`config.mk`:
```
export PLATFORM = asap7
export DESIGN_NAME = fifo_burst_reader_flat
export DESIGN_NICKNAME = d
export VERILOG_FILES = /design/src/rtl/fifo_burst_reader_if.sv /design/src/rtl/fifo_burst_reader.sv /design/src/flat_wrapper.sv
export SDC_FILE = /design/constraint.sdc
export NUM_CORES = 1
export LEC_CHECK = 0
export ABC_AREA = 1
export BUFFER_PORTS_ARGS = -buffer_cell BUFx3_ASAP7_75t_R
export CAP_MARGIN = 25
export CORE_UTILIZATION = 52
export CORNER = BC
export DETAILED_ROUTE_END_ITERATION = 6
export PLACE_DENSITY = 0.77
export SETUP_SLACK_MARGIN = 20.0
export SYNTH_ARGS = -nofsm -noshare
export SYNTH_HDL_FRONTEND = slang
export SYNTH_SLANG_ARGS = --single-unit
```
`constraint.sdc`:
```
# times in ps, capacitances in fF
create_clock -name clk -period 150 [get_ports clk]
set_input_delay 30 -clock clk [delete_from_list [all_inputs] [get_ports clk]]
set_output_delay 30 -clock clk [all_outputs]
set_load 10 [all_outputs]
```
`src/rtl/fifo_burst_reader_if.sv`:
```
`default_nettype none
// ============================================================================
// Module   : fifo_burst_reader_if
// Purpose  : Bundles the FIFO read port (pop request, empty flag, read data)
//            and the downstream valid/ready stream of fifo_burst_reader.
// Modports : master - the reader: drives fifo_en_read and the m_* stream,
//                     samples fifo_empty, fifo_rdata and m_ready.
//            slave  - the environment (FIFO plus stream sink).
// Signals  : fifo_empty    FIFO empty flag
//            fifo_rdata    FIFO read data, valid the cycle after a pop
//            fifo_en_read  FIFO pop request
//            m_valid       output word valid
//            m_ready       downstream accepts word
//            m_data        output word
//            m_last        last word of burst, qualified by m_valid
// Revision : 1.0 - initial release
// ============================================================================
interface fifo_burst_reader_if #(
  parameter int DATAWIDTH = 8
);
  logic                 fifo_empty;
  logic [DATAWIDTH-1:0] fifo_rdata;
  logic                 fifo_en_read;
  logic                 m_valid;
  logic                 m_ready;
  logic [DATAWIDTH-1:0] m_data;
  logic                 m_last;

  modport master (
    input  fifo_empty, fifo_rdata, m_ready,
    output fifo_en_read, m_valid, m_data, m_last
  );

  modport slave (
    output fifo_empty, fifo_rdata, m_ready,
    input  fifo_en_read, m_valid, m_data, m_last
  );
endinterface
`default_nettype wire

```
`src/rtl/fifo_burst_reader.sv`:
```
`default_nettype none
// ============================================================================
// Module   : fifo_burst_reader
// Purpose  : Read-side controller for a synchronous FIFO. Pops words and
//            presents them on a valid/ready stream, flagging every
//            BURST_LEN-th delivered word with m_last. A 2-entry buffer hides
//            the FIFO's 1-cycle read latency so 1 word/cycle is sustained.
// Ports    : clk        clock, all state on rising edge
//            reset      asynchronous, active-high
//            enable     1 = fetch from FIFO, 0 = stop fetching and drain
//            bus        fifo_burst_reader_if.master (FIFO port + stream)
//            busy       controller not IDLE
//            word_count delivered-word count, saturating at 16'hFFFF
//                       (present only with FIFO_READER_WORD_COUNT_EN)
// Options  : `define FIFO_READER_WORD_COUNT_EN to add the word_count port.
// Revision : 1.0 - initial release
// ============================================================================
module fifo_burst_reader #(
  parameter int DATAWIDTH = 8,
  parameter int BURST_LEN = 4
) (
  input  wire logic              clk,
  input  wire logic              reset,
  input  wire logic              enable,
  fifo_burst_reader_if.master    bus,
  output logic                   busy
`ifdef FIFO_READER_WORD_COUNT_EN
  ,
  output logic [15:0]            word_count
`endif
);

  localparam logic [7:0] LAST_BEAT = 8'(BURST_LEN - 1);

  typedef enum logic [1:0] {
    IDLE  = 2'd0,
    RUN   = 2'd1,
    DRAIN = 2'd2
  } state_t;

  state_t               state;
  state_t               state_nxt;

  logic [1:0]           occ;        // words held in the buffer (0..2)
  logic                 inflight;   // a popped word arrives on fifo_rdata next edge
  logic [DATAWIDTH-1:0] buf0;       // buffer head, drives m_data
  logic [DATAWIDTH-1:0] buf1;
  logic [7:0]           beat;

  logic                 m_valid;
  logic                 pop;
  logic                 en_read;
  logic [2:0]           pending;

  assign m_valid = (occ != 2'd0);
  assign pop     = m_valid && bus.m_ready;

  // Words that will be buffered after this edge without a new fetch. A new
  // pop may only be issued if that leaves room for its data, which keeps
  // the buffer at two entries or fewer.
  assign pending = {1'b0, occ} + {2'b00, inflight} - {2'b00, pop};

  assign bus.fifo_en_read = en_read;
  assign bus.m_valid      = m_valid;
  assign bus.m_data       = buf0;
  // Gated by m_valid so a single-word burst does not flag m_last while idle.
  assign bus.m_last       = m_valid && (beat == LAST_BEAT);

  // ---------------------------------------------------------------- FSM
  always_ff @(posedge clk or posedge reset) begin
    if (reset) begin
      state <= IDLE;
    end else begin
      state <= state_nxt;
    end
  end

  always_comb begin
    state_nxt = state;
    busy      = (state != IDLE);
    en_read   = 1'b0;
    case (state)
      IDLE: begin
        if (enable) state_nxt = RUN;
      end
      RUN: begin
        if (!enable) begin
          state_nxt = DRAIN;
        end else if (!bus.fifo_empty && (pending <= 3'd1)) begin
          en_read = 1'b1;
        end
      end
      DRAIN: begin
        // The word already in flight is still captured before leaving.
        if (enable) begin
          state_nxt = RUN;
        end else if ((occ == 2'd0) && !inflight) begin
          state_nxt = IDLE;
        end
      end
      default: state_nxt = IDLE;
    endcase
  end

  // ---------------------------------------------------------- datapath
  always_ff @(posedge clk or posedge reset) begin
    if (reset) begin
      occ      <= 2'd0;
      inflight <= 1'b0;
      buf0     <= '0;
      buf1     <= '0;
      beat     <= 8'd0;
    end else begin
      inflight <= en_read;

      case ({inflight, pop})
        2'b10: begin
          if (occ == 2'd0) buf0 <= bus.fifo_rdata;
          else             buf1 <= bus.fifo_rdata;
          occ <= occ + 2'd1;
        end
        2'b01: begin
          buf0 <= buf1;
          occ  <= occ - 2'd1;
        end
        2'b11: begin
          // Occupancy is unchanged; the new word lands behind the new head.
          if (occ == 2'd2) begin
            buf0 <= buf1;
            buf1 <= bus.fifo_rdata;
          end else begin
            buf0 <= bus.fifo_rdata;
          end
        end
        default: ;
      endcase

      // Beat tracks delivered words, so m_last follows delivery order and
      // survives enable toggling.
      if (pop) begin
        beat <= (beat == LAST_BEAT) ? 8'd0 : beat + 8'd1;
      end
    end
  end

`ifdef FIFO_READER_WORD_COUNT_EN
  always_ff @(posedge clk or posedge reset) begin
    if (reset) begin
      word_count <= 16'd0;
    end else if (pop && (word_count != 16'hFFFF)) begin
      word_count <= word_count + 16'd1;
    end
  end
`endif

endmodule
`default_nettype wire
```
`src/flat_wrapper.sv`:
```
// flat-port wrapper written by rule: the top's interface ports become plain ports
module fifo_burst_reader_flat 
#(
  parameter int DATAWIDTH = 8,
  parameter int BURST_LEN = 4
)
  (clk, reset, enable, busy, bus_fifo_empty, bus_fifo_rdata, bus_m_ready, bus_fifo_en_read, bus_m_valid, bus_m_data, bus_m_last);
  fifo_burst_reader_if #(.DATAWIDTH(DATAWIDTH)) bus_i ();
  input  wire logic clk;
  input  wire logic reset;
  input  wire logic enable;
  output logic busy;
  input wire logic [$bits(bus_i.fifo_empty)-1:0] bus_fifo_empty;
  input wire logic [$bits(bus_i.fifo_rdata)-1:0] bus_fifo_rdata;
  input wire logic [$bits(bus_i.m_ready)-1:0] bus_m_ready;
  output wire logic [$bits(bus_i.fifo_en_read)-1:0] bus_fifo_en_read;
  output wire logic [$bits(bus_i.m_valid)-1:0] bus_m_valid;
  output wire logic [$bits(bus_i.m_data)-1:0] bus_m_data;
  output wire logic [$bits(bus_i.m_last)-1:0] bus_m_last;
  assign bus_i.fifo_empty = bus_fifo_empty;
  assign bus_i.fifo_rdata = bus_fifo_rdata;
  assign bus_i.m_ready = bus_m_ready;
  assign bus_fifo_en_read = bus_i.fifo_en_read;
  assign bus_m_valid = bus_i.m_valid;
  assign bus_m_data = bus_i.m_data;
  assign bus_m_last = bus_i.m_last;
  fifo_burst_reader #(.DATAWIDTH(DATAWIDTH), .BURST_LEN(BURST_LEN)) u_core (.clk(clk), .reset(reset), .enable(enable), .bus(bus_i), .busy(busy));
endmodule
```
==> results.yml, run 1 <==
clock_tree:
  cts_sinks: 29
  numCtsBuffers: 5
  cts-root-buf: "BUFx2"
  cts_buffer_depth: 2
  cts_tree: "built"
  clkLatencyLatePin_ps: 37
  clk_pin_slew_ps: 21
  htree_levels: 2
finish:
  most-common-layout-cells: "BUFx3 (46), INVx1 (31), DFFASRHQNx1 (29), TIEHIx1 (29), AOI21x1 (26)"
  nNetsFinal: 289
  ff_latch_area_um2: 10.99
  num-fill-cells: 206
  syn2layout_area_growth_pct: 50.18
  multiInputGateArea_um2: 12.06
  final_common_cell: "BUFx3"
  n_antenna_cell: 0
  finish.instance_area_um2: 36.48
  drive_above_1_share_pct: 43.32
routing:
  vias_per_cell: 5.755
  wl_m2_um: 176
  m4_wirelength_um: 40
  antenna_left: 0
  first_iter_violations: 1
  wl_um: 504
  wl_per_cell_um: 1.541
  drc_errors: 0
  route.vias.total: 1882
  top_layer: "M5"
  route.m3.wl_um: 271
  drt-pass1-iter-count: 2
place:
  dpl.hpwl_um: 308.7
  post_dp_cell_area_um2: 31.36
  place_congestion: 0.5116
  pre_cts_ws_ps: -12.47
  portBuffers: 24
worst_setup_path:
  critical_path.startpoint: "u_core.occ[0]$_DFFE_PP0P_"
  cp-start-kind: "flip-flop"
  end_kind: "output port"
  worst-path-buf-inv: 2
  r2r_slack_ps: -22
  slowest_delay_ps: 48
  crit_family: "flip-flops"
  r2r_start: "u_core.occ[0]$_DFFE_PP0P_"
  reg2reg_to: "u_core.bus.m_data[1]$_DFFE_PP0P_"
  cp_slowest_cell: "DFFASRHQNx1"
  critical_path.max_fanout: 3
  cp-endpoint: "bus_fifo_en_read"
  crit_cells: 5
  critical_path.cell_chain: "INVx1 > AND3x2 > NOR2x1 > OA21x2 > BUFx6f"
  reg2reg_depth: 8
  arrival_ps: 169
  critPathKind: "flip-flop to output port"
  cp.required_ps: 120
floorplan:
  die_w_um: 8.834
  rows: 25
  pin_count: 25
  die_h_um: 8.834
  die_area_um2: 78.04
  core_area_um2: 45.93
  initial_core_util_pct: 52.89
timing:
  setup_violations: 28
  relSlewSlack_pct: 78.80
  period_share_pct: 132.4
  slew_violations: 0
  final.setup.tns_ps: -515.3
  rsz0062_at_grt: "yes"
  hold_viol: 0
  worst_clock_skew_ps: 2.487
  worst-slew-pin-transition_ps: 67.83
  period_minus_slack_ps: 198.7
  maxClockFrequency_mhz: 5034
  setup_ws_ps: -48.65
  fin_hold_ws_ps: 1.507
logic_synthesis:
  synthCells: 167
  ys_seq_elements: 29
  synth.area.top_cells: "DFFASRHQNx1 (45%), AOI21x1 (12%), NOR2x1 (6.1%), INVx1 (5.6%), OAI21x1 (4.8%)"
  synth_warnings: 1
  synth_top_area_share_pct: 45.26
  ys_seq_area_share_pct: 45.26
  avgSynthCellArea_um2: 0.1454
  synth_cell_type_count: 23
  yosys.area.top_type: "DFFASRHQNx1"
  syn_area_um2: 24.29
global_routing:
  grt.total_usage_pct: 8.635
  grt_max_degree: 30
  grt_pass1_vias: 1763
  grt_pass1_wl_um: 828
  grt_overflow: 0
pwr:
  p_leak_nw: 22.68
  powerDensity_nw_per_um2: 57190
  power_mw: 2.086
  irDropWorstVdd_mv: 11.84
status:
  status: "finished with violations"
  failed_checks: "negative setup slack"
hold_path:
  hold_class: "input pin to flip-flop"
  whs_path_depth: 3
job:
  drv_cap: 0
-- registers in the layout, summed over array words and instances, names as in the netlist --
name / flops
u_core.beat: 8
u_core.buf1: 8
u_core.bus.m_data: 8
u_core.inflight: 1
u_core.occ: 2
u_core.state: 2
-- what timing repair did --
action,in CTS,in global routing
hold buffers,0,4
cloned,2,0
pin swaps,16,3
hold endpoints to repair,0,4
setup endpoints to repair,36,38
resized for setup,49,3
setup buffers,14,4
-- cell families (layout without fill, tap and decap cells) --
kind of cell           after synthesis  count (layout)  share of synthesized area, %
XOR/XNOR                             5               5                         3.301
other                                1              29                        0.1801
flip-flops                          29              29                         45.26
buffers and inverters               35             117                         8.223
AND/OR/NAND/NOR                     56              56                         23.83
AO/OA/AOI/OAI                       41              41                         19.21
-- layer usage --
| metal | vias up | GRT usage (%) |
|---|---|---|
| M4 | 15 | 3.621 |
| M1 | 710 | - |
| M3 | 87 | 18.47 |
| M5 | 0 | 2.902 |
| M2 | 1070 | 16.94 |
| M7 | - | 0 |
| M6 | 0 | 0 |
-- report_power, final --
group	total, mW	internal, mW	switching, mW	leakage [nW]
sequential	0.552	0.463	0.0897	3.47
combinational	1.28	0.629	0.655	18.5
clock	0.250	0.149	0.101	0.750
total	2.09	1.24	0.846	22.7
-- Yosys cell counts, drive strengths merged --
cell / n
NOR3: 2
TIEHI: 1
NAND3: 4
AND2: 13
NOR2: 20
DFFASRHQN: 29
OR4: 1
XOR2: 5
OA21: 2
OAI21: 10
AND4: 1
AND3: 8
INV: 32
AOI21: 26
AO21: 3
NAND2: 7
BUF: 3
-- final cells by class --
cell class | count | area share, %
clock buffer | 8 | 2.598
timing repair buffer | 77 | 22.78
multi-input combinational | 102 | 33.05
tie | 29 | 3.477
inverter | 32 | 3.957
sequential | 29 | 30.14
tap | 50 | 3.997
-- tightest hold or removal path, cell delays in order --
cell	delay, ps
BUFx3	11
OAI21x1	5
AOI21x1	6
-- worst min-delay path by stage --
stage | from | endpoint | slack [ps]
6_report | bus_fifo_rdata[3] | u_core.bus.m_data[3]$_DFFE_PP0P_ | 2
5_1_grt | bus_fifo_rdata[5] | u_core.bus.m_data[5]$_DFFE_PP0P_ | 0.2
4_1_cts | bus_fifo_rdata[0] | u_core.bus.m_data[0]$_DFFE_PP0P_ | 1
3_5_place_dp | u_core.buf1[3]$_DFFE_PP0P_ | u_core.buf1[3]$_DFFE_PP0P_ | 39
3_3_place_gp | u_core.buf1[3]$_DFFE_PP0P_ | u_core.buf1[3]$_DFFE_PP0P_ | 39
2_1_floorplan | bus_fifo_rdata[4] | u_core.bus.m_data[4]$_DFFE_PP0P_ | 29
-- per-stage QoR --
step / std cells / util, %
after floorplan: 195 / -
after global placement: 295 / 68.29
after detailed placement: 295 / 68.29
after CTS: 319 / 77.71
after global routing: 327 / 79.43
final: 327 / 79.43
(Power assumes the default switching activity.)
==> run 2: changes to the inputs <==
--- a/config.mk
+++ b/config.mk
@@ -5,13 +5,12 @@
 export SDC_FILE = /design/constraint.sdc
 export NUM_CORES = 1
 export LEC_CHECK = 0
-export ABC_AREA = 1
 export BUFFER_PORTS_ARGS = -buffer_cell BUFx3_ASAP7_75t_R
 export CAP_MARGIN = 25
-export CORE_UTILIZATION = 52
+export CORE_UTILIZATION = 51
 export CORNER = BC
 export DETAILED_ROUTE_END_ITERATION = 6
-export PLACE_DENSITY = 0.77
+export PLACE_DENSITY = 0.76
 export SETUP_SLACK_MARGIN = 20.0
 export SYNTH_ARGS = -nofsm -noshare
 export SYNTH_HDL_FRONTEND = slang
==> run 2 against run 1 <==
Compared with the run above:
- the run still ends with negative setup slack unresolved
- flip-flop and latch count is the same
- wire length grew 11%
- combinational power shrank 39%
- via count grew 3.8%
- sequential power shrank 8.3%
- fmax grew 1.6%
- synthesized area shrank 7.0%
- first-iteration DRC count grew to 44 times the previous value
==> results.yml, run 2 <==
finish:
  most-common-layout-cells: "BUFx3 (47), DFFASRHQNx1 (29), TIEHIx1 (29), BUFx6f (22), AO32x1 (16)"
  syn2layout_area_growth_pct: 50.29
  layout.cells.non_filler: 303
  nNetsFinal: 267
  n_antenna_cell: 0
  drive_above_1_share_pct: 45.88
  final_common_cell: "BUFx3"
  fin_util_pct: 79.51
pwr:
  seq_power_share_pct: 32.8
  irDropWorstVdd_mv: 8.262
  p_leak_nw: 20.88
  clkPwrFrac_pct: 16.6
  p_int_uw: 991.8
  power_mw: 1.542
  powerDensity_nw_per_um2: 45420
  power_frac_comb_pct: 50.6
  switching_share_pct: 35.67
  power_switching_uw: 549.8
routing:
  drt-pass1-iter-count: 4
  first_iter_violations: 44
  m4_wirelength_um: 60
  vias_per_cell: 6.449
  wl_m2_um: 181
  drc_errors: 0
  wl_per_cell_um: 1.845
  route.m3.wl_um: 304
  antenna_left: 0
  wl_um: 559
  route.vias.total: 1954
logic_synthesis:
  synth_top_area_share_pct: 48.68
  avgSynthCellArea_um2: 0.1476
  synth_warnings: 1
  synth_cell_type_count: 27
  synth_commonest_cells: "DFFASRHQNx1 (29), INVx1 (18), AO32x1 (16)"
  synth_most_common_cell: "DFFASRHQNx1"
  ys_seq_area_share_pct: 48.68
  synth.area.top_cells: "DFFASRHQNx1 (49%), AO32x1 (8.3%), OA21x2 (4.5%), NAND2x1 (4.3%), NOR2x1 (4.3%)"
  synthFlopType: "DFFASRHQNx1"
  ys_seq_elements: 29
  syn_area_um2: 22.58
  yosys.area.top_type: "DFFASRHQNx1"
  synthCells: 153
  async_reset_ff_share_pct: 100.0
timing:
  slew_violations: 0
  worst-slew-pin-transition_ps: 68.38
  period_share_pct: 130.3
  period_minus_slack_ps: 195.4
  worst_clock_skew_ps: 3.578
  setup_ws_ps: -45.43
  relSlewSlack_pct: 78.63
  maxClockFrequency_mhz: 5117
  rsz0062_at_grt: "yes"
  hold_viol: 0
  setup_violations: 30
floorplan:
  pin_count: 25
  die_h_um: 8.654
  core_area_um2: 42.69
  die_w_um: 8.654
  rows: 24
  initial_core_util_pct: 52.90
  die_area_um2: 74.89
place:
  numPlacedInstances: 271
  dpl.hpwl_um: 354.8
  portBuffers: 24
  place_congestion: 0.4984
worst_setup_path:
  critical_path.cell_chain: "BUFx3 > AO21x1 > AOI22x1 > NOR2x2 > BUFx6f"
  arrival_ps: 165
  cp.required_ps: 120
  cp_slowest_cell: "DFFASRHQNx1"
  end_kind: "output port"
  slowest_delay_ps: 48
  cp-start-kind: "flip-flop"
  critPathKind: "flip-flop to output port"
  critical_path.max_fanout: 2
status:
  status: "finished with violations"
  failed_checks: "negative setup slack"
global_routing:
  grt_pass1_vias: 1842
  grt_overflow: 0
  grt_pass1_wl_um: 857
  grt.total_usage_pct: 9.003
  grt_max_degree: 30
clock_tree:
  htree_levels: 2
  cts_tree: "built"
  clk_pin_slew_ps: 23
  cts-root-buf: "BUFx2"
  clkLatencyLatePin_ps: 38
  cts_buffer_depth: 2
  numCtsBuffers: 5
  cts_sinks: 29
hold_path:
  hold_class: "input pin to flip-flop"
job:
  drv_cap: 0
## run 2: changes by cell type in the layout (fill, tap and decap cells not counted), moves of 3 or more
cell | before | now
INVx2 | 0 | 4
OAI21x1 | 10 | 2
OA21x2 | 2 | 10
NOR2x1 | 15 | 10
INVx1 | 31 | 13
AO32x1 | 0 | 16
AND2x4 | 6 | 1
OR3x1 | 0 | 11
NAND2x1 | 2 | 8
NOR2x2 | 5 | 1
AOI21x1 | 26 | 0
BUFx2 | 9 | 6
AND3x1 | 6 | 9
## run 2: worst paths after layout
| kind | to | slack [ps] | startpoint | cells past startpoint |
|---|---|---|---|---|
| setup / recovery | bus_fifo_en_read | -45 | u_core.occ[1]$_DFFE_PP0P_ | 5 |
| hold / removal | u_core.buf1[2]$_DFFE_PP0P_ | 4 | bus_fifo_rdata[2] | 2 |
| setup reg to reg | u_core.bus.m_data[0]$_DFFE_PP0P_ | -41 | u_core.occ[0]$_DFFE_PP0P_ | 9 |
| hold reg to reg | u_core.buf1[6]$_DFFE_PP0P_ | 51 | u_core.buf1[6]$_DFFE_PP0P_ | 2 |
| max in group asynchronous | u_core.beat[7]$_DFFE_PP0P_ | 117 | reset | 3 |
| min in group asynchronous | u_core.bus.m_data[3]$_DFFE_PP0P_ | 11 | reset | 3 |
## run 2: metal layers
metal	up-vias	share of wire (%)	track usage (%)
M7	-	0	0
M6	0	0	0
M5	0	2.3	2.794
M4	21	11	3.212
M3	161	54	19.34
M2	1058	32	18.35
M1	714	-	-
## run 2: layout make-up
type | instances | area [um^2]
timing repair buffer | 71 | 7.655
inverter | 18 | 0.8894
fill | 189 | 8.748
tie | 29 | 1.268
clock buffer | 8 | 0.9477
multi-input combinational | 100 | 10.79
sequential | 29 | 10.99
tap | 48 | 1.400
## run 2: what timing repair did
item | 4_1_cts | 5_1_grt
hold endpoints to repair | 0 | 1
pin swaps | 17 | 11
gates cloned | 2 | 0
endpoints found under the setup margin | 38 | 38
hold buffers | 0 | 1
setup buffers | 16 | 5
gates resized for setup | 41 | 6
## run 2: kinds of logic after synthesis
family	share of synthesized area [%]
simple gates	23.18
compound gates	17.56
flops	48.68
buf+inv	6.133
xor+xnor	4.261
other cells	0.1937
## run 2: per-stage QoR
step	TNS (ps)	worst slack (ps)	hold slack (ps)	area, um^2
floorplan	-246.2	-39.02	29.54	24.10
global placement	-189.0	-18.61	41.78	29.16
detailed placement	-229.1	-22.68	42.09	29.16
CTS	-620.6	-43.41	1.112	33.21
global route	-986.2	-50.40	3.000	33.94
finish	-887.9	-45.43	4.351	33.94
## run 2: critical path: cells and delay by family (launching register included)
kind                   cells  cell delay [ps]
and+or+nand+nor            1               11
AOI/OAI and AO/OA          2               33
buffers and inverters      2               35
DFF                        1               48
## run 2: power groups by stage
stage | logic (mW) | clock network, mW | registers [mW]
floorplan | 0.437 | 0 | 0.521
global placement | 0.627 | 0 | 0.505
detailed placement | 0.636 | 0 | 0.508
CTS | 0.752 | 0.253 | 0.501
global route | 0.800 | 0.263 | 0.511
finish | 0.780 | 0.256 | 0.506
